File: config.mk
export PLATFORM = asap7
export DESIGN_NAME = add_2bit_rr_ctrl
export DESIGN_NICKNAME = d
export VERILOG_FILES = /design/src/rtl/add_ctrl_pkg.sv /design/src/rtl/add_2bit_rr_ctrl_rr_pick.sv /design/src/rtl/add_2bit_rr_ctrl.sv
export SDC_FILE = /design/constraint.sdc
export NUM_CORES = 1
export LEC_CHECK = 0
export BUFFER_PORTS_ARGS = -buffer_cell BUFx2_ASAP7_75t_R
export CAP_MARGIN = 20
export CORE_ASPECT_RATIO = 1.25
export CORE_UTILIZATION = 32
export CORNER = TC
export CTS_CLUSTER_SIZE = 14
export DETAILED_ROUTE_END_ITERATION = 7
export GPL_ROUTABILITY_DRIVEN = 0
export PLACE_DENSITY = 0.6
export SLEW_MARGIN = 15
export SYNTH_ARGS = -nofsm -noshare
export SYNTH_HDL_FRONTEND = slang
export SYNTH_HIERARCHICAL = 1
export SYNTH_MINIMUM_KEEP_SIZE = 0
export SYNTH_SLANG_ARGS = --single-unit
export TNS_END_PERCENT = 10
File: constraint.sdc
# times in ps, capacitances in fF
create_clock -name clk_in -period 704 [get_ports clk_in]
set_input_delay 140.8 -clock clk_in [delete_from_list [all_inputs] [get_ports clk_in]]
set_output_delay 140.8 -clock clk_in [all_outputs]
set_load 1 [all_outputs]
File: src/rtl/add_ctrl_pkg.sv
// Shared FSM encoding, default sizes and ID-width helper for the round-robin adder controller.
package add_ctrl_pkg;

  typedef enum logic [1:0] {
    IDLE = 2'd0,
    EXEC = 2'd1,
    RESP = 2'd2
  } state_t;

  localparam int DEF_NUM_REQ = 4;
  localparam int DEF_WIDTH   = 2;

  function automatic int id_width(input int n);
    return (n < 2) ? 1 : $clog2(n);
  endfunction

endpackage

File: src/rtl/add_2bit_rr_ctrl_rr_pick.sv
// Combinational round-robin selector: first set request at or above ptr, wrapping to 0.
// Zero latency; no flow control of its own.
module rr_pick
  import add_ctrl_pkg::*;
#(
  parameter int NUM_REQ = DEF_NUM_REQ,
  parameter int ID_W    = id_width(NUM_REQ)
) (
  input  logic [NUM_REQ-1:0] req,
  input  logic [ID_W-1:0]    ptr,
  output logic               any,
  output logic [ID_W-1:0]    winner,
  output logic [NUM_REQ-1:0] onehot
);

  int              idx;
  logic [ID_W-1:0] cand;

  always_comb begin
    any    = 1'b0;
    winner = '0;
    onehot = '0;
    idx    = 0;
    cand   = '0;
    for (int i = 0; i < NUM_REQ; i++) begin
      // Wrap explicitly so NUM_REQ need not be a power of two.
      idx = int'(ptr) + i;
      if (idx >= NUM_REQ) idx = idx - NUM_REQ;
      cand = ID_W'(idx);
      if (!any && req[cand]) begin
        any    = 1'b1;
        winner = cand;
      end
    end
    if (any) onehot[winner] = 1'b1;
  end

endmodule

File: src/rtl/add_2bit_rr_ctrl.sv
// Shares one registered adder among NUM_REQ requesters via round-robin; grant at the request edge,
// response valid one edge later and held until rsp_ready_in is seen high on a clock edge.
module add_2bit_rr_ctrl
  import add_ctrl_pkg::*;
#(
  parameter int  NUM_REQ = DEF_NUM_REQ,
  parameter int  WIDTH   = DEF_WIDTH,
  localparam int ID_W    = id_width(NUM_REQ)
) (
  input  logic                     clk_in,
  input  logic                     rst_n_in,
  input  logic [NUM_REQ-1:0]       req_in,
  input  logic [NUM_REQ*WIDTH-1:0] a_in,
  input  logic [NUM_REQ*WIDTH-1:0] b_in,
  output logic [NUM_REQ-1:0]       gnt_out,
  output logic [WIDTH-1:0]         sum_out,
  output logic                     carry_out,
  output logic [ID_W-1:0]          rsp_id_out,
  output logic                     rsp_valid_out,
  input  logic                     rsp_ready_in,
  output logic                     busy_out
);

  state_t             state_q, state_d;
  logic [ID_W-1:0]    ptr_q;
  logic [ID_W-1:0]    win_q;
  logic [WIDTH-1:0]   a_cap, b_cap;
  logic [WIDTH-1:0]   a_arr [NUM_REQ];
  logic [WIDTH-1:0]   b_arr [NUM_REQ];
  logic               pick_any;
  logic [ID_W-1:0]    pick_win;
  logic [NUM_REQ-1:0] pick_onehot;

  for (genvar i = 0; i < NUM_REQ; i++) begin : g_unpack
    assign a_arr[i] = a_in[i*WIDTH +: WIDTH];
    assign b_arr[i] = b_in[i*WIDTH +: WIDTH];
  end

  rr_pick #(
    .NUM_REQ (NUM_REQ),
    .ID_W    (ID_W)
  ) u_pick (
    .req    (req_in),
    .ptr    (ptr_q),
    .any    (pick_any),
    .winner (pick_win),
    .onehot (pick_onehot)
  );

  always_ff @(posedge clk_in or negedge rst_n_in) begin
    if (!rst_n_in) state_q <= IDLE;
    else           state_q <= state_d;
  end

  always_comb begin
    state_d = IDLE;
    case (state_q)
      IDLE:    state_d = pick_any ? EXEC : IDLE;
      EXEC:    state_d = RESP;
      RESP:    state_d = rsp_ready_in ? IDLE : RESP;
      default: state_d = IDLE;
    endcase
  end

  assign busy_out = (state_q != IDLE);

  always_ff @(posedge clk_in or negedge rst_n_in) begin
    if (!rst_n_in) begin
      gnt_out       <= '0;
      a_cap         <= '0;
      b_cap         <= '0;
      win_q         <= '0;
      ptr_q         <= '0;
      sum_out       <= '0;
      carry_out     <= 1'b0;
      rsp_id_out    <= '0;
      rsp_valid_out <= 1'b0;
    end else begin
      gnt_out <= '0;
      case (state_q)
        IDLE: begin
          if (pick_any) begin
            gnt_out <= pick_onehot;
            a_cap   <= a_arr[pick_win];
            b_cap   <= b_arr[pick_win];
            win_q   <= pick_win;
          end
        end
        EXEC: begin
          {carry_out, sum_out} <= {1'b0, a_cap} + {1'b0, b_cap};
          rsp_id_out           <= win_q;
          rsp_valid_out        <= 1'b1;
        end
        RESP: begin
          // Pointer moves past the winner only once its response is consumed.
          if (rsp_ready_in) begin
            rsp_valid_out <= 1'b0;
            ptr_q         <= (win_q == ID_W'(NUM_REQ - 1)) ? '0 : win_q + 1'b1;
          end
        end
        default: ;
      endcase
    end
  end

endmodule

File: asap7_excerpts/config.mk
# Some lines of asap7/config.mk
# A value set with ?= is a default, which the design's own settings replace.
export DONT_USE_CELLS          = *x1p*_ASAP7* *xp*_ASAP7*
export DONT_USE_CELLS          += SDF* ICG*
export IO_PLACER_H             ?= M4
export IO_PLACER_V             ?= M5
export MIN_ROUTING_LAYER       ?= M2
export MIN_CLK_ROUTING_LAYER   ?= M4
export MAX_ROUTING_LAYER       ?= M7
File: asap7_excerpts/tech.lef
# Some lines of asap7/lef/asap7_tech_1x_201209.lef
LAYER M1
  TYPE ROUTING ;
  DIRECTION VERTICAL ;
  PITCH 0.036 ;
  WIDTH 0.018 ;
END M1
LAYER M2
  TYPE ROUTING ;
  DIRECTION HORIZONTAL ;
  WIDTH 0.018 ;
  PITCH 0.045 0.036 ;
END M2
LAYER M3
  TYPE ROUTING ;
  DIRECTION VERTICAL ;
  PITCH 0.036 ;
  WIDTH 0.018 ;
END M3
LAYER M4
  TYPE ROUTING ;
  DIRECTION HORIZONTAL ;
  PITCH 0.048 ;
  WIDTH 0.024 ;
END M4
LAYER M5
  TYPE ROUTING ;
  DIRECTION VERTICAL ;
  PITCH 0.048 ;
  WIDTH 0.024 ;
END M5
LAYER M6
  TYPE ROUTING ;
  DIRECTION HORIZONTAL ;
  PITCH 0.064 ;
  WIDTH 0.032 ;
END M6
LAYER M7
  TYPE ROUTING ;
  DIRECTION VERTICAL ;
  PITCH 0.064 ;
  WIDTH 0.032 ;
  TYPE ROUTING ;
  DIRECTION VERTICAL ;
END M7
# Some lines of asap7/lef/asap7sc7p5t_28_R_1x_220121a.lef
SITE asap7sc7p5t
  CLASS CORE ;
  SIZE 0.054 BY 0.270 ;
END asap7sc7p5t
File: asap7_excerpts/setRC.tcl
# Some lines of asap7/setRC.tcl
# Resistance in kohm and capacitance in fF, per um of wire. Final timing uses extracted values instead.
set_layer_rc -layer M2 -resistance 4.62311E-02 -capacitance 1.84542E-01
set_layer_rc -layer M3 -resistance 3.63251E-02 -capacitance 1.53955E-01
set_layer_rc -layer M4 -resistance 2.03083E-02 -capacitance 1.89434E-01
set_layer_rc -layer M5 -resistance 1.93005E-02 -capacitance 1.71593E-01
set_layer_rc -layer M6 -resistance 1.18619E-02 -capacitance 1.76146E-01
set_layer_rc -layer M7 -resistance 1.25311E-02 -capacitance 1.47030E-01
set_wire_rc -signal -resistance 3.23151E-02 -capacitance 1.73323E-01
set_wire_rc -clock -resistance 5.13971E-02 -capacitance 1.44549E-01
File: asap7_excerpts/cells.lib
/* An excerpt, not the whole library; the values are those that the flow read. Cells: for some kinds
   of gate, the type with the most instances after synthesis of run 1. Some cells of the worst setup
   path after synthesis of run 1 are included. Some of that path's arcs have their delay table, in
   full. Where several tables fit an arc's edges, the slowest sets its delay; tables that set no
   delay on this path are left out. The other tables are samples, cut to their first index points.
   Units and nominal conditions, the same in each file, are given once. Everything else is left out.
   */
/* asap7/lib/NLDM/asap7sc7p5t_AO_RVT_TT_nldm_211120.lib.gz */
library (asap7sc7p5t_AO_RVT_TT_nldm_211120) {
  delay_model : table_lookup;
  capacitive_load_unit (1,ff);
  leakage_power_unit : "1pW";
  time_unit : "1ps";
  voltage_unit : "1V";
  input_threshold_pct_fall : 50;
  input_threshold_pct_rise : 50;
  nom_temperature : 25;
  nom_voltage : 0.7;
  output_threshold_pct_fall : 50;
  output_threshold_pct_rise : 50;
  slew_lower_threshold_pct_fall : 10;
  slew_lower_threshold_pct_rise : 10;
  slew_upper_threshold_pct_fall : 90;
  slew_upper_threshold_pct_rise : 90;
  operating_conditions (PVT_0P7V_25C) {
    process : 1;
    temperature : 25;
    voltage : 0.7;
  }
  lu_table_template (delay_template_7x7_x1) {
    variable_1 : input_net_transition;
    variable_2 : total_output_net_capacitance;
  }
  power_lut_template (power_template_7x7_x1) {
    variable_1 : input_transition_time;
    variable_2 : total_output_net_capacitance;
  }
  cell (AO21x1_ASAP7_75t_R) {
    area : 0.08748;
    leakage_power () {
      value : 121.333;
    }
    pin (Y) {
      direction : output;
      function : "(A1 * A2) + (B)";
      internal_power () {
        related_pin : "B";
        when : "(!A1 * !A2)";
        rise_power (power_template_7x7_x1) {
          index_1 ("5, 10, 20");
          index_2 ("0.72, 1.44");
          values ( \
            "0.101072, 0.105126", \
            "0.096912, 0.100737", \
            "0.092836, 0.0960597" \
          );
        }
      }
    }
    pin (A1) {
      direction : input;
      capacitance : 0.556025;
      rise_capacitance : 0.556025;
      fall_capacitance : 0.547479;
    }
    pin (A2) {
      direction : input;
      capacitance : 0.57002;
      rise_capacitance : 0.57002;
      fall_capacitance : 0.56961;
    }
    pin (B) {
      direction : input;
      capacitance : 0.570737;
      rise_capacitance : 0.56451;
      fall_capacitance : 0.570737;
    }
  }
  cell (AOI21x1_ASAP7_75t_R) {
    area : 0.11664;
    pin (Y) {
      direction : output;
      function : "(!A1 * !B) + (!A2 * !B)";
      timing () {
        related_pin : "B";
        timing_sense : negative_unate;
        timing_type : combinational;
        when : "(A1 * !A2)";
        cell_rise (delay_template_7x7_x1) {
          index_1 ("5, 10, 20, 40, 80, 160, 320");
          index_2 ("0.36, 0.72, 1.44, 2.88, 5.76, 11.52, 23.04");
          values ( \
            "8.80199, 10.2761, 13.1697, 18.8431, 30.0584, 52.3643, 96.8933", \
            "10.3047, 11.7541, 14.7002, 20.4118, 31.6265, 53.9589, 98.4339", \
            "13.0771, 14.8806, 17.9231, 23.5692, 34.8207, 57.2122, 101.641", \
            "16.8376, 19.17, 23.2923, 30.0869, 41.5055, 63.7484, 108.211", \
            "21.7051, 24.8988, 30.3837, 39.5375, 54.1464, 77.5279, 121.396", \
            "28.1571, 32.4026, 39.7459, 52.1511, 71.3536, 102.296, 149.052", \
            "36.7224, 42.3474, 52.0501, 68.4358, 94.4841, 135.466, 197.9" \
          );
        }
      }
    }
    pin (A1) {
      direction : input;
      capacitance : 1.11252;
      rise_capacitance : 1.09883;
      fall_capacitance : 1.11252;
    }
    pin (A2) {
      direction : input;
      capacitance : 0.963289;
      rise_capacitance : 0.963289;
      fall_capacitance : 0.962465;
    }
    pin (B) {
      direction : input;
      capacitance : 1.13437;
      rise_capacitance : 1.13437;
      fall_capacitance : 1.1324;
    }
  }
}
/* asap7/lib/NLDM/asap7sc7p5t_INVBUF_RVT_TT_nldm_220122.lib.gz */
library (asap7sc7p5t_INVBUF_RVT_TT_nldm_211120) {
  lu_table_template (delay_template_7x7_x1) {
    variable_1 : input_net_transition;
    variable_2 : total_output_net_capacitance;
  }
  cell (BUFx6f_ASAP7_75t_R) {
    area : 0.1458;
    pin (Y) {
      direction : output;
      function : "A";
      timing () {
        related_pin : "A";
        timing_sense : positive_unate;
        timing_type : combinational;
        cell_rise (delay_template_7x7_x1) {
          index_1 ("5, 10, 20, 40, 80, 160, 320");
          index_2 ("2.88, 5.76, 11.52, 23.04, 46.08, 92.16, 184.32");
          values ( \
            "14.6889, 17.1104, 21.3629, 29.3102, 44.8283, 75.684, 137.297", \
            "16.4199, 18.8364, 23.095, 31.0416, 46.5694, 77.4367, 139.047", \
            "19.7255, 22.1322, 26.3731, 34.3126, 49.7557, 80.5637, 142.182", \
            "24.7103, 27.1907, 31.4782, 39.4574, 54.9336, 85.8037, 147.427", \
            "31.5073, 34.1041, 38.4662, 46.4557, 61.9693, 92.7839, 154.335", \
            "40.4254, 43.3018, 47.886, 55.9021, 71.342, 102.21, 164.215", \
            "51.7087, 55.0676, 60.1395, 68.4044, 83.7605, 114.497, 176.085" \
          );
        }
      }
    }
    pin (A) {
      direction : input;
      capacitance : 1.20287;
      rise_capacitance : 1.20169;
      fall_capacitance : 1.20287;
    }
  }
  cell (INVx1_ASAP7_75t_R) {
    area : 0.04374;
    leakage_power () {
      value : 51.1588;
    }
    pin (Y) {
      direction : output;
      function : "!A";
    }
    pin (A) {
      direction : input;
      capacitance : 0.619928;
      rise_capacitance : 0.619928;
      fall_capacitance : 0.619647;
    }
  }
}
/* asap7/lib/NLDM/asap7sc7p5t_OA_RVT_TT_nldm_211120.lib.gz */
library (asap7sc7p5t_OA_RVT_TT_nldm_211120) {
  cell (OA21x2_ASAP7_75t_R) {
    area : 0.10206;
    leakage_power () {
      value : 177.822;
    }
    pin (Y) {
      direction : output;
      function : "(A1 * B) + (A2 * B)";
    }
    pin (A1) {
      direction : input;
      capacitance : 0.554684;
      rise_capacitance : 0.547145;
      fall_capacitance : 0.554684;
    }
    pin (A2) {
      direction : input;
      capacitance : 0.584891;
      rise_capacitance : 0.583924;
      fall_capacitance : 0.584891;
    }
    pin (B) {
      direction : input;
      capacitance : 0.572654;
      rise_capacitance : 0.572654;
      fall_capacitance : 0.565111;
    }
  }
}
/* asap7/lib/NLDM/asap7sc7p5t_SEQ_RVT_TT_nldm_220123.lib */
library (asap7sc7p5t_SEQ_RVT_TT_nldm_220123) {
  power_lut_template (passive_power_template_7x1) {
    variable_1 : input_transition_time;
  }
  cell (DFFASRHQNx1_ASAP7_75t_R) {
    area : 0.37908;
    leakage_power () {
      value : 288.555;
    }
    pin (QN) {
      direction : output;
      function : "IQN";
    }
    pin (CLK) {
      direction : input;
      capacitance : 0.462899;
      rise_capacitance : 0.462899;
      fall_capacitance : 0.461096;
      internal_power () {
        when : "(!D * !RESETN * !SETN * !QN)";
        rise_power (passive_power_template_7x1) {
          index_1 ("5, 10, 20");
          values ( \
            "0.267014, 0.264108, 0.259228" \
          );
        }
      }
    }
    pin (D) {
      direction : input;
      capacitance : 0.561679;
      rise_capacitance : 0.561679;
      fall_capacitance : 0.558755;
    }
    pin (RESETN) {
      direction : input;
      capacitance : 0.73979;
      rise_capacitance : 0.73979;
      fall_capacitance : 0.737324;
    }
    pin (SETN) {
      direction : input;
      capacitance : 1.07945;
      rise_capacitance : 1.07724;
      fall_capacitance : 1.07945;
    }
    ff (IQN,IQNN) {
      clear : "!SETN";
      clocked_on : "CLK";
      next_state : "!D";
      preset : "!RESETN";
    }
  }
}
/* asap7/lib/NLDM/asap7sc7p5t_SIMPLE_RVT_TT_nldm_211120.lib.gz */
library (asap7sc7p5t_SIMPLE_RVT_TT_nldm_211120) {
  cell (AND2x2_ASAP7_75t_R) {
    area : 0.08748;
    leakage_power () {
      value : 149.786;
    }
    pin (Y) {
      direction : output;
      function : "(A * B)";
    }
    pin (A) {
      direction : input;
      capacitance : 0.483326;
      rise_capacitance : 0.483326;
      fall_capacitance : 0.470103;
    }
    pin (B) {
      direction : input;
      capacitance : 0.526322;
      rise_capacitance : 0.526025;
      fall_capacitance : 0.526322;
    }
  }
}
=== After elaboration in Yosys (flattened, before gate mapping) ===
Cells that the tools add are included.

* Output and inout bits: 11
* Logic and storage cells: 84
* Input port bits: 23
* Flip-flop bits (word level): 20

* $lt $le $gt $ge: 11
* Reduce and logical (&&, ||, !) cells: 13
* Muxes and demuxes: 36
* Bitwise logic cells: 1
* $add $sub $neg: 9
* Equality and inequality tests: 4

{| class="wikitable"
|+ Operators with widths
! cell !! number
|-
| $mux W2 || 14
|-
| $lt A2 B3 Y1 const B || 5
|-
| $ge A3 B3 Y1 const B || 4
|-
| $mux W1 || 11
|-
| $bmux W1 S2 || 4
|-
| $bmux W2 S2 || 2
|-
| $mux W4 || 2
|-
| $sub A2 B1 Y2 const B || 4
|-
| $add A2 B2 Y3 const B || 2
|-
| $pmux W2 S3 || 1
|-
| $reduce_and A2 Y1 || 3
|-
| $eq A2 B2 Y1 const B || 2
|-
| $logic_and A1 B1 Y1 || 4
|-
| $reduce_bool A2 Y1 || 2
|-
| $add A2 B1 Y3 const B || 1
|-
| $add A2 B2 Y3 || 1
|-
| $ge A2 B3 Y1 const B || 1
|-
| $logic_not A1 Y1 || 3
|-
| $not A2 Y3 || 1
|-
| $add A2 B1 Y2 const B || 1
|-
| $demux W1 S2 || 1
|-
| $eq A2 B1 Y1 const B || 1
|-
| $ge A2 B1 Y1 const B || 1
|-
| $logic_not A2 Y1 || 1
|-
| 2 further kinds || 2
|}

=== Logic depth before layout (Yosys ltp) ===
Gate-level depths: netlist of run 1.

* Depth after elaboration: 20
* Mapped depth: 10
* Gate-level depth less buffers: 8

=== Modules after synthesis ===
The synthesis of run 1 kept the hierarchy.

{| class="wikitable"
|+ By module, submodules not included
! module !! cells an instance !! area each (um^2) !! sequential area each (um^2) !! times used
|-
| add_2bit_rr_ctrl || 99 || 14.682 || 7.582 || 1
|-
| rr_pick || 31 || 2.974 || 0.000 || 1
|}

=== Least setup slack after synthesis of run 1 ===
Ideal clock, no wire load.

* Path type: input to register
* Start: input req_in[3]
* End: register a_cap[1]
* Stages: 8
* Data required time: 695.4 ps
* Data arrival time: 335.6 ps
* Path slack: 359.8 ps
* Buffers on the path: 1
* Setup time: 8.6 ps
* Cell sequence: INVx1 AO21x1 AO32x1 AOI21x1 BUFx6f INVx1 OA211x2 AO221x2

* Cells in the longest elaborated chain, start to end: 16
* Elaborated cells between the ends (all ways): 27
* Classes of those cells: mux (19); bitwise (1); reduce/logical (7)

{| class="wikitable"
|+ RTL lines
! element !! RTL line !! source
|-
| start, declared || add_2bit_rr_ctrl.sv:12 || <nowiki>input logic [NUM_REQ-1:0] req_in,</nowiki>
|-
| $bmux W1 S2 || add_2bit_rr_ctrl_rr_pick.sv:30 || <nowiki>if (!any && req[cand]) begin</nowiki>
|-
| $mux W1 (not written as such) || add_2bit_rr_ctrl_rr_pick.sv:30 ||
|-
| $mux W1 || add_2bit_rr_ctrl_rr_pick.sv:30 ||
|-
| $logic_not A1 Y1 || add_2bit_rr_ctrl_rr_pick.sv:30 ||
|-
| $logic_and A1 B1 Y1 || add_2bit_rr_ctrl_rr_pick.sv:30 ||
|-
| $mux W1 || add_2bit_rr_ctrl_rr_pick.sv:30 ||
|-
| $logic_not A1 Y1 || add_2bit_rr_ctrl_rr_pick.sv:30 ||
|-
| $logic_and A1 B1 Y1 || add_2bit_rr_ctrl_rr_pick.sv:30 ||
|-
| $mux W1 || add_2bit_rr_ctrl_rr_pick.sv:30 ||
|-
| $logic_not A1 Y1 || add_2bit_rr_ctrl_rr_pick.sv:30 ||
|-
| $logic_and A1 B1 Y1 || add_2bit_rr_ctrl_rr_pick.sv:30 ||
|-
| $mux W2 * || add_2bit_rr_ctrl_rr_pick.sv:30 ||
|-
| via pick_win[0] || add_2bit_rr_ctrl.sv:31 || <nowiki>logic [ID_W-1:0] pick_win;</nowiki>
|-
| $not A2 Y3 (not written as such) * || add_2bit_rr_ctrl.sv:84 || <nowiki>a_cap <= a_arr[pick_win];</nowiki>
|-
| $bmux W2 S2 * || add_2bit_rr_ctrl.sv:84 ||
|-
| $mux W2 (not written as such) * (2 in series) || add_2bit_rr_ctrl.sv:84 ||
|-
| end signal, assigned || add_2bit_rr_ctrl.sv:84 ||
|-
| end, declared || add_2bit_rr_ctrl.sv:27 || <nowiki>logic [WIDTH-1:0] a_cap, b_cap;</nowiki>
|}

The timed path passes the listed nets; every way through them passes the cells marked *. The select of a mux whose other input is x is not followed.
A chain may end at the register's enable or synchronous reset.

=== Worst setup path in the final report of run 1 ===
* Start: input req_in[3]
* End: register b_cap[1]

* Cells in the longest elaborated chain, start to end: 16
* Elaborated cells between the ends (all ways): 27
* Classes of those cells: mux (19); bitwise (1); reduce/logical (7)

{| class="wikitable"
|+ RTL lines
! element !! RTL line !! source
|-
| $bmux W1 S2 || add_2bit_rr_ctrl_rr_pick.sv:30 ||
|-
| $mux W1 (not written as such) || add_2bit_rr_ctrl_rr_pick.sv:30 ||
|-
| $mux W1 || add_2bit_rr_ctrl_rr_pick.sv:30 ||
|-
| $logic_not A1 Y1 || add_2bit_rr_ctrl_rr_pick.sv:30 ||
|-
| $logic_and A1 B1 Y1 || add_2bit_rr_ctrl_rr_pick.sv:30 ||
|-
| $mux W1 || add_2bit_rr_ctrl_rr_pick.sv:30 ||
|-
| $logic_not A1 Y1 || add_2bit_rr_ctrl_rr_pick.sv:30 ||
|-
| $logic_and A1 B1 Y1 || add_2bit_rr_ctrl_rr_pick.sv:30 ||
|-
| $mux W1 || add_2bit_rr_ctrl_rr_pick.sv:30 ||
|-
| $logic_not A1 Y1 || add_2bit_rr_ctrl_rr_pick.sv:30 ||
|-
| $logic_and A1 B1 Y1 || add_2bit_rr_ctrl_rr_pick.sv:30 ||
|-
| $mux W2 * || add_2bit_rr_ctrl_rr_pick.sv:30 ||
|-
| via pick_win[0] || add_2bit_rr_ctrl.sv:31 ||
|-
| $not A2 Y3 (not written as such) * || add_2bit_rr_ctrl.sv:85 || <nowiki>b_cap <= b_arr[pick_win];</nowiki>
|-
| $bmux W2 S2 * || add_2bit_rr_ctrl.sv:85 ||
|-
| $mux W2 (not written as such) * (2 in series) || add_2bit_rr_ctrl.sv:85 ||
|-
| end signal, assigned || add_2bit_rr_ctrl.sv:85 ||
|-
| end, declared || add_2bit_rr_ctrl.sv:27 ||
|}

Marks and branches as above.

=== Use of the excerpt's cells after synthesis of run 1 ===
{| class="wikitable"
|+ Instances and area
! library cell !! number !! area of all instances (um^2)
|-
| INVx1 || 24 || 1.050
|-
| DFFASRHQNx1 || 20 || 7.582
|-
| AO21x1 || 14 || 1.225
|-
| AND2x2 || 9 || 0.787
|-
| AOI21x1 || 7 || 0.816
|-
| OA21x2 || 7 || 0.714
|-
| BUFx6f || 1 || 0.146
|-
| other types (20) || 48 || 5.336
|-
| total || 130 || 17.656
|}

=== Worst setup path after synthesis of run 1, arc by arc ===
Ideal clock, no wire load.

* Path type: input to register
* Arrival at the input port: 140.8 ps

{| class="wikitable"
|+ Arcs
! library cell !! pins !! edges !! input slew (ps) !! fanout !! output load (fF) !! cell delay (ps)
|-
| INVx1 || A to Y || rise to fall || 0.0 || 5 || 3.37 || 12.9
|-
| AO21x1 || A1 to Y || fall to fall || 23.9 || 1 || 0.44 || 24.3
|-
| AO32x1 || B1 to Y || fall to fall || 8.4 || 1 || 1.13 || 31.1
|-
| AOI21x1 || B to Y || fall to rise || 14.6 || 1 || 1.20 || 15.2
|-
| BUFx6f || A to Y || rise to rise || 18.9 || 10 || 5.12 || 21.2
|-
| INVx1 || A to Y || rise to fall || 12.0 || 8 || 4.17 || 19.7
|-
| OA211x2 || A1 to Y || fall to fall || 30.0 || 1 || 0.48 || 35.1
|-
| AO221x2 || C to Y || fall to fall || 12.3 || 1 || 0.56 || 35.2
|}

* Data arrival time: 335.6 ps
* Data required time: 695.4 ps
* Path slack: 359.8 ps

==> results of run 1 <==
worst paths after layout:
kind / from / slack [ps] / depth (start not counted) / to
max: req_in[3] / 359 / 8 / b_cap[1]
min: carry_out / 56 / 1 / carry_out
max reg2reg: ptr_q[0] / 370 / 8 / b_cap[1]
min reg2reg: carry_out / 56 / 1 / carry_out
max in group asynchronous: rst_n_in / 578 / 1 / rsp_valid_out
min in group asynchronous: rst_n_in / 99 / 1 / gnt_out[3]
layer usage:
metal / global-route usage / share of wire / vias up
M6: 0 / 0 / 0
M1: - / - / 513
M5: 0.0249 / 0.062 / 0
M7: 0 / 0 / -
M3: 0.0903 / 0.51 / 45
M4: 0.0128 / 0.062 / 22
M2: 0.0787 / 0.36 / 655
flip-flops by register name (all words and copies together) (netlist names):
signal         cells
a_cap              2
carry_out          1
rsp_id_out         2
ptr_q              2
sum_out            2
state_q            2
win_q              2
gnt_out            4
b_cap              2
rsp_valid_out      1
power by group through the flow:
stage | Clock (mW) | Sequential [mW] | Combinational (mW)
after floorplan | 0 | 0.0657 | 0.0885
after global placement | 0 | 0.0689 | 0.0975
after detailed placement | 0 | 0.0692 | 0.0976
after CTS | 0.0140 | 0.0680 | 0.0977
after global routing | 0.0149 | 0.0691 | 0.103
final | 0.0138 | 0.0678 | 0.0966
Yosys cell counts:
cell type / instances
BUFx6f: 1
NAND3x2: 1
TIEHIx1: 1
FAx1: 1
DFFASRHQNx1: 20
AO21x1: 14
BUFx3: 1
AO32x1: 1
AND3x1: 4
AO221x1: 2
OR4x1: 3
AO221x2: 3
NOR2x1: 4
OR3x1: 2
OA21x2: 7
XOR2x2: 2
NAND2x1: 6
AND4x1: 1
AOI21x1: 7
OR2x2: 4
OAI21x1: 1
INVx1: 24
OA211x2: 6
BUFx12f: 1
INVx2: 3
INVx4: 1
AND2x2: 9
metrics by stage:
stage	total power, mW	instance area, µm²
after floorplan	0.154	18.5
after global placement	0.166	22.1
after detailed placement	0.167	22.1
after CTS	0.180	22.4
after global routing	0.187	22.4
final	0.178	22.4
final cells by class:
type / instances / share of cell area
inverter: 28 / 0.0587
tie: 20 / 0.0391
clock buffer: 3 / 0.00978
tap: 60 / 0.0782
timing repair buffer: 33 / 0.108
sequential: 20 / 0.339
multi-input combinational: 78 / 0.368
cell families (layout without fill, tap and decap cells):
logic type | count (synthesis) | count (layout) | synth area share
simple gates | 34 | 34 | 0.183
other cells | 1 | 20 | 0.00248
xor+xnor | 2 | 2 | 0.0182
fa+ha+maj | 1 | 1 | 0.0116
flops | 20 | 20 | 0.429
compound gates | 41 | 41 | 0.253
buf+inv | 31 | 64 | 0.102
==> flow_summary.ini, run 1 <==
[timing]
rsz0062_at_grt = no
setup_violations = 0
finalSetupTns_ps = 0
hold_violations = 0
fin_crit_ps = 345
fin_crit_sh = 0.490
drv_slew = 0
max_clock_freq_ghz = 2.90
fin_skew_ps = 4.72
worstMarginPinSlew_ps = 118
holdWs_ps = 55.9
setup_ws_ps = 359
relSlewSlack = 0.632

[placement]
place_inst = 239
io_buffers = 33
dp_hpwl_um = 252
preCtsSetupSlack_ps = 309

[synth]
yosysWarnings = 33
seq_area_frac_synth = 0.429
synth_area_leaders = DFFASRHQNx1 43%, AO21x1 6.9%, INVx1 5.9%
yosys.area.top_type = DFFASRHQNx1
ys_ff_latch = 20
synth.top_cell.area_share = 0.429
avgSynthCellArea_um2 = 0.136
netlist_area_um2 = 17.7
postSynthCellCount = 130
synth_cell_types = 27

[detailed_routing]
wl_m2_um = 106
firstDrtPassIters = 2
wire_per_inst_um = 1.20
wl_m3_um = 148
vias = 1235
route.m4.wl_um = 18
drt-total-wl_um = 291
viasPerCell = 5.10
drt_iter0_markers = 15
drc = 0
drtAntennaViolNets = 0

[cts]
clock-sinks = 20
cts_buffers = 3
path_clk_slew_ps = 33
cts_buffer_depth = 2
ctsResizeCount = 0
cts_setup_buffers = 0
clock_latency_ps = 46
cts_root_buf = BUFx2
ctsHoldBuffers = 0
cts_tree = done
h-tree-depth = 1

[pwr]
p_leak_nw = 13.7
peakVddDrop_v = 0.00100
switching_power_uw = 69.6
p_per_area_mw_per_mm2 = 7960
p_int_uw = 109
swShare = 0.391
combPwrFrac = 0.542
clkPwrFrac = 0.077
pwr-share-seq = 0.380

[setup_path]
crit_arrival_ps = 386
critPathTopFamily = compound AO/OA/AOI/OAI gates
critical_path_required_ps = 745
critPathBufInv = 3
cpPeakStageDelay_ps = 39
cp-start-kind = primary input
crit_chain = BUFx2, INVx1, AO21x1, AO32x1, AOI21x1, INVx1, OA211x2, AO221x2
path_max_fanout = 10
end_kind = flop
cpMostUsedCell = INVx1
cp_slowest_cell = OA211x2
crit_type = primary input to flop

[run_status]
outcome = completed

[global_routing]
grt_max_degree = 21
grt_use_total = 0.0425
grt_pass1_wl_um = 506
grt-ovfl-total = 0
grt_pass1_vias = 1247

[floorplan]
io_pins = 34
rows = 30
die_area_um2 = 89.1
core-area_um2 = 53.4
die_x_um = 8.64
start_util = 0.331
die_height_um = 10.3

[layout]
fillers = 308
seq_area_um2 = 7.58
drive_above_1_share = 0.396
final_core_util = 0.419
final_cell_mix = 36 x BUFx2, 24 x INVx1, 20 x DFFASRHQNx1, 20 x TIEHIx1, 14 x AO21x1
areaGrowthSynthToFinish_pct = 26.7
nets = 208
multi_input_area_um2 = 8.22
diodes = 0
final_cells = 242
final_common_cell = BUFx2

[min_path]
hold_path.class = flop to flop

[flow_run]
cap_viol_max_count = 0
Note: power is estimated with default switching activity, not from simulation.
==> run 2: changes to the inputs <==
--- a/config.mk
+++ b/config.mk
@@ -13,7 +13,7 @@
 export CTS_CLUSTER_SIZE = 14
 export DETAILED_ROUTE_END_ITERATION = 7
 export GPL_ROUTABILITY_DRIVEN = 0
-export PLACE_DENSITY = 0.6
+export PLACE_DENSITY = 0.62
 export SLEW_MARGIN = 15
 export SYNTH_ARGS = -nofsm -noshare
 export SYNTH_HDL_FRONTEND = slang
==> constraint.sdc (replaced) <==
# times in ps, capacitances in fF
create_clock -name clk_in -period 300 [get_ports clk_in]
set_input_delay 60 -clock clk_in [delete_from_list [all_inputs] [get_ports clk_in]]
set_output_delay 60 -clock clk_in [all_outputs]
set_load 1 [all_outputs]
==> flow_summary.ini, run 2 (synthesis gave the netlist of run 1 again) <==
[run_status]
outcome = completed

[floorplan]
start_util = 0.331
core-area_um2 = 53.4
die_area_um2 = 89.1
rows = 30
die_x_um = 8.64
io_pins = 34
die_height_um = 10.3

[layout]
diodes = 0
nets = 219
final_core_util = 0.440
regMostFlops = gnt_out
final_cell_mix = 36 x BUFx2, 22 x INVx1, 20 x DFFASRHQNx1, 20 x TIEHIx1, 14 x AO21x1
largest_reg_flops = 4
final_cells = 254
areaGrowthSynthToFinish_pct = 33.0
final_common_cell = BUFx2
finish.instance_area_um2 = 23.5
drive_above_1_share = 0.443

[setup_path]
r2r_cells = 9
critPathBufInv = 3
cp-start-kind = flop
crit_arrival_ps = 326
path_max_fanout = 6
cpPeakStageDelay_ps = 66
cp_slowest_cell = DFFASRHQNx1
end_kind = flop
critPathTopFamily = compound AO/OA/AOI/OAI gates
cp-startpoint = ptr_q[1]
crit_chain = INVx2, BUFx6f, INVx2, AO21x1, OA211x2, AOI21x1, AND4x1, OA211x2, AO221x2
reg2reg_to = b_cap[0]
crit_type = flop to flop
r2r-start = ptr_q[1]
critical_path_required_ps = 332
ff2ff_setup_slack_ps = 7

[min_path]
hold_path.class = primary input to async pin

[timing]
setup_violations = 0
fin_crit_ps = 293
fin_crit_sh = 0.978
finalSetupTns_ps = 0
drv_slew = 0
hold_violations = 0
max_clock_freq_ghz = 3.41
worstMarginPinSlew_ps = 96.0
relSlewSlack = 0.700
rsz0062_at_grt = yes
fin_skew_ps = 4.99

[detailed_routing]
drc = 0
drt-total-wl_um = 302
drtAntennaViolNets = 0
viasPerCell = 5.13
wire_per_inst_um = 1.19
vias = 1302
drt_iter0_markers = 9
firstDrtPassIters = 2

[pwr]
switching_power_uw = 173
combPwrFrac = 0.567
p_leak_nw = 15.2
peakVddDrop_v = 0.00290
p_int_uw = 276
swShare = 0.385
clkPwrFrac = 0.082
pwr-share-seq = 0.351
p_per_area_mw_per_mm2 = 19100

[placement]
placed_area_um2 = 23.1
dp_hpwl_um = 262
io_buffers = 33
place_inst = 249

[cts]
path_clk_slew_ps = 34
cts_root_buf = BUFx2
h-tree-depth = 1
cts_buffers = 3
cts_tree = done
cts_buffer_depth = 2
clock_latency_ps = 47
ctsHoldBuffers = 0
clock-sinks = 20

[global_routing]
grt_pass1_vias = 1171
grt_use_total = 0.0429
grt_pass1_wl_um = 502
grt-ovfl-total = 0
grt_max_degree = 21

[flow_run]
cap_viol_max_count = 0
-- run 2: changes by cell type in the layout (fill, tap and decap cells not counted), sizes merged --
cell / delta
BUF: +11
INV: +1
-- run 2: cell type report --
cell class                 count  area [µm²]
fill                         323        29.9
tie                           20       0.875
sequential                    20        7.58
inverter                      28        1.34
tap                           60        1.75
timing repair buffer          44        3.43
multi-input combinational     78        8.22
clock inverter                 1      0.0729
clock buffer                   3       0.219
-- run 2: per-layer routing --
metal	GRT usage	routed length, µm	vias to the layer above
M1	-	-	536
M2	0.0883	109	689
M3	0.0816	148	53
M4	0.00958	18	24
M5	0.0315	25	0
M6	0	0	0
M7	0	0	-
-- run 2: stage by stage --
stage / worst slack (ps) / total power [mW] / hold slack, ps
finish: 6.51 / 0.449 / 15.9
global route: -0.970 / 0.469 / 17.0
CTS: 2.80 / 0.450 / 17.4
detailed placement: 5.15 / 0.415 / 57.8
global placement: 2.84 / 0.414 / 56.9
floorplan: 0.618 / 0.362 / 38.8
-- run 2: worst max path at each step --
stage / end / slack [ps] / depth (start not counted)
after global routing: b_cap[0] / -1 / 9
after floorplan: a_cap[1] / 0.6 / 9
final: b_cap[0] / 7 / 9
after CTS: b_cap[0] / 3 / 9
after global placement: a_cap[1] / 3 / 9
after detailed placement: b_cap[1] / 5 / 9
-- run 2: power groups by stage --
stage | Clock [mW] | Combinational, mW | Sequential (mW)
2_1_floorplan | 0 | 0.208 | 0.154
3_3_place_gp | 0 | 0.254 | 0.160
3_5_place_dp | 0 | 0.254 | 0.161
4_1_cts | 0.0374 | 0.255 | 0.158
5_1_grt | 0.0394 | 0.269 | 0.161
6_report | 0.0367 | 0.255 | 0.158
-- run 2: timing repair --
action,CTS,global route
setup buffers,0,1
gates resized for setup,1,1
gates cloned,0,0
endpoints found under the setup margin,3,4
hold endpoints to repair,0,0
pin swaps,0,2
==> run 3: changes to the inputs <==
--- a/config.mk
+++ b/config.mk
@@ -13,7 +13,7 @@
 export CTS_CLUSTER_SIZE = 14
 export DETAILED_ROUTE_END_ITERATION = 7
 export GPL_ROUTABILITY_DRIVEN = 0
-export PLACE_DENSITY = 0.62
+export PLACE_DENSITY = 0.6
 export SLEW_MARGIN = 15
 export SYNTH_ARGS = -nofsm -noshare
 export SYNTH_HDL_FRONTEND = slang
==> constraint.sdc (replaced) <==
# times in ps, capacitances in fF
create_clock -name clk_in -period 370 [get_ports clk_in]
set_input_delay 74 -clock clk_in [delete_from_list [all_inputs] [get_ports clk_in]]
set_output_delay 74 -clock clk_in [all_outputs]
set_load 1 [all_outputs]
==> flow_summary.ini, run 3 (synthesis gave the netlist of run 1 again) <==
[cts]
h-tree-depth = 1
path_clk_slew_ps = 31
cts_buffer_depth = 2
cts_buffers = 3
ctsResizeCount = 0
ctsHoldBuffers = 0
cts_tree = done
clock-sinks = 20
clock_latency_ps = 45
cts_setup_buffers = 0
cts_root_buf = BUFx2

[global_routing]
grt_max_degree = 21
grt-ovfl-total = 0
grt_pass1_wl_um = 513
grt_use_total = 0.0430
grt_pass1_vias = 1261

[timing]
setup_ws_ps = 38.6
fin_crit_ps = 331
fin_crit_sh = 0.896
worstMarginPinSlew_ps = 116
rsz0062_at_grt = no
setup_violations = 0
relSlewSlack = 0.637
drv_slew = 0
holdWs_ps = 30.9
hold_violations = 0
fin_skew_ps = 4.25
max_clock_freq_ghz = 3.02
finalSetupTns_ps = 0

[detailed_routing]
vias = 1224
drt_iter0_markers = 19
wire_per_inst_um = 1.19
viasPerCell = 5.04
drtAntennaViolNets = 0
firstDrtPassIters = 2
drc = 0
drt-total-wl_um = 289

[layout]
regMostFlops = gnt_out
fillers = 305
drive_above_1_share = 0.399
final_core_util = 0.422
areaGrowthSynthToFinish_pct = 27.7
final_cell_mix = 36 x BUFx2, 24 x INVx1, 20 x DFFASRHQNx1, 20 x TIEHIx1, 14 x AO21x1
nets = 208
final_common_cell = BUFx2
diodes = 0
largest_reg_flops = 4

[pwr]
peakVddDrop_v = 0.00226
p_leak_nw = 13.9
p_per_area_mw_per_mm2 = 15400

[setup_path]
critPathTopFamily = compound AO/OA/AOI/OAI gates
ff2ff_setup_slack_ps = 39
crit_arrival_ps = 374
critPathBufInv = 2
cpMostUsedCell = INVx1
cp-startpoint = ptr_q[1]
cp_slowest_cell = DFFASRHQNx1
critical_path_required_ps = 413
path_max_fanout = 10
crit_chain = INVx1, NOR2x1, AO21x1, AO32x1, AOI21x1, INVx1, OA211x2, AO221x2
cpPeakStageDelay_ps = 62
reg2reg_to = b_cap[1]
cp-start-kind = flop
end_kind = flop
r2r_cells = 8
r2r-start = ptr_q[1]
crit_type = flop to flop

[placement]
io_buffers = 33
preCtsSetupSlack_ps = 41.5
dp_hpwl_um = 249

[flow_run]
cap_viol_max_count = 0

[floorplan]
start_util = 0.331
die_x_um = 8.64
die_area_um2 = 89.1
die_height_um = 10.3
rows = 30
io_pins = 34
core-area_um2 = 53.4

[min_path]
hold_path.class = primary input to async pin

[run_status]
outcome = completed
## run 3: changes by cell type in the layout (fill, tap and decap cells not counted)
cell / change
BUFx8: +1
INVx1: +2
BUFx3: -10
INVx2: -2
INVx3: -1
BUFx6f: -1
## run 3: cell type report
class | count | area, µm² | area share
inverter | 28 | 1.31 | 0.0582
sequential | 20 | 7.58 | 0.336
tap | 60 | 1.75 | 0.0776
multi-input combinational | 78 | 8.22 | 0.365
timing repair buffer | 33 | 2.41 | 0.107
tie | 20 | 0.875 | 0.0388
clock buffer | 4 | 0.394 | 0.0175
## run 3: metal layers
layer  global-route usage  up-vias  wire, µm
M6                      0        0         0
M3                 0.0892       52       144
M1                      -      514         -
M5                 0.0278        0        22
M7                      0        -         0
M2                 0.0812      635       104
M4                 0.0114       23        17
## run 3: stage by stage
step,area (µm²),cells,power (mW)
global route,22.5,243,0.365
detailed placement,22.1,239,0.317
floorplan,18.5,149,0.293
CTS,22.5,243,0.352
global placement,22.1,239,0.317
finish,22.5,243,0.348
## run 3: worst max path at each step
stage               endpoint  cells past startpoint
floorplan           a_cap[1]                      9
global placement    b_cap[0]                      8
detailed placement  b_cap[1]                      8
CTS                 b_cap[1]                      8
global route        b_cap[1]                      8
finish              b_cap[1]                      8
## run 3: power breakdown
group	switching (mW)	leakage [nW]	total (mW)	internal (mW)
combinational	0.0881	10.0	0.183	0.0951
clock	0.0184	0.443	0.0358	0.0174
sequential	0.0257	3.48	0.129	0.103
total	0.132	13.9	0.348	0.215
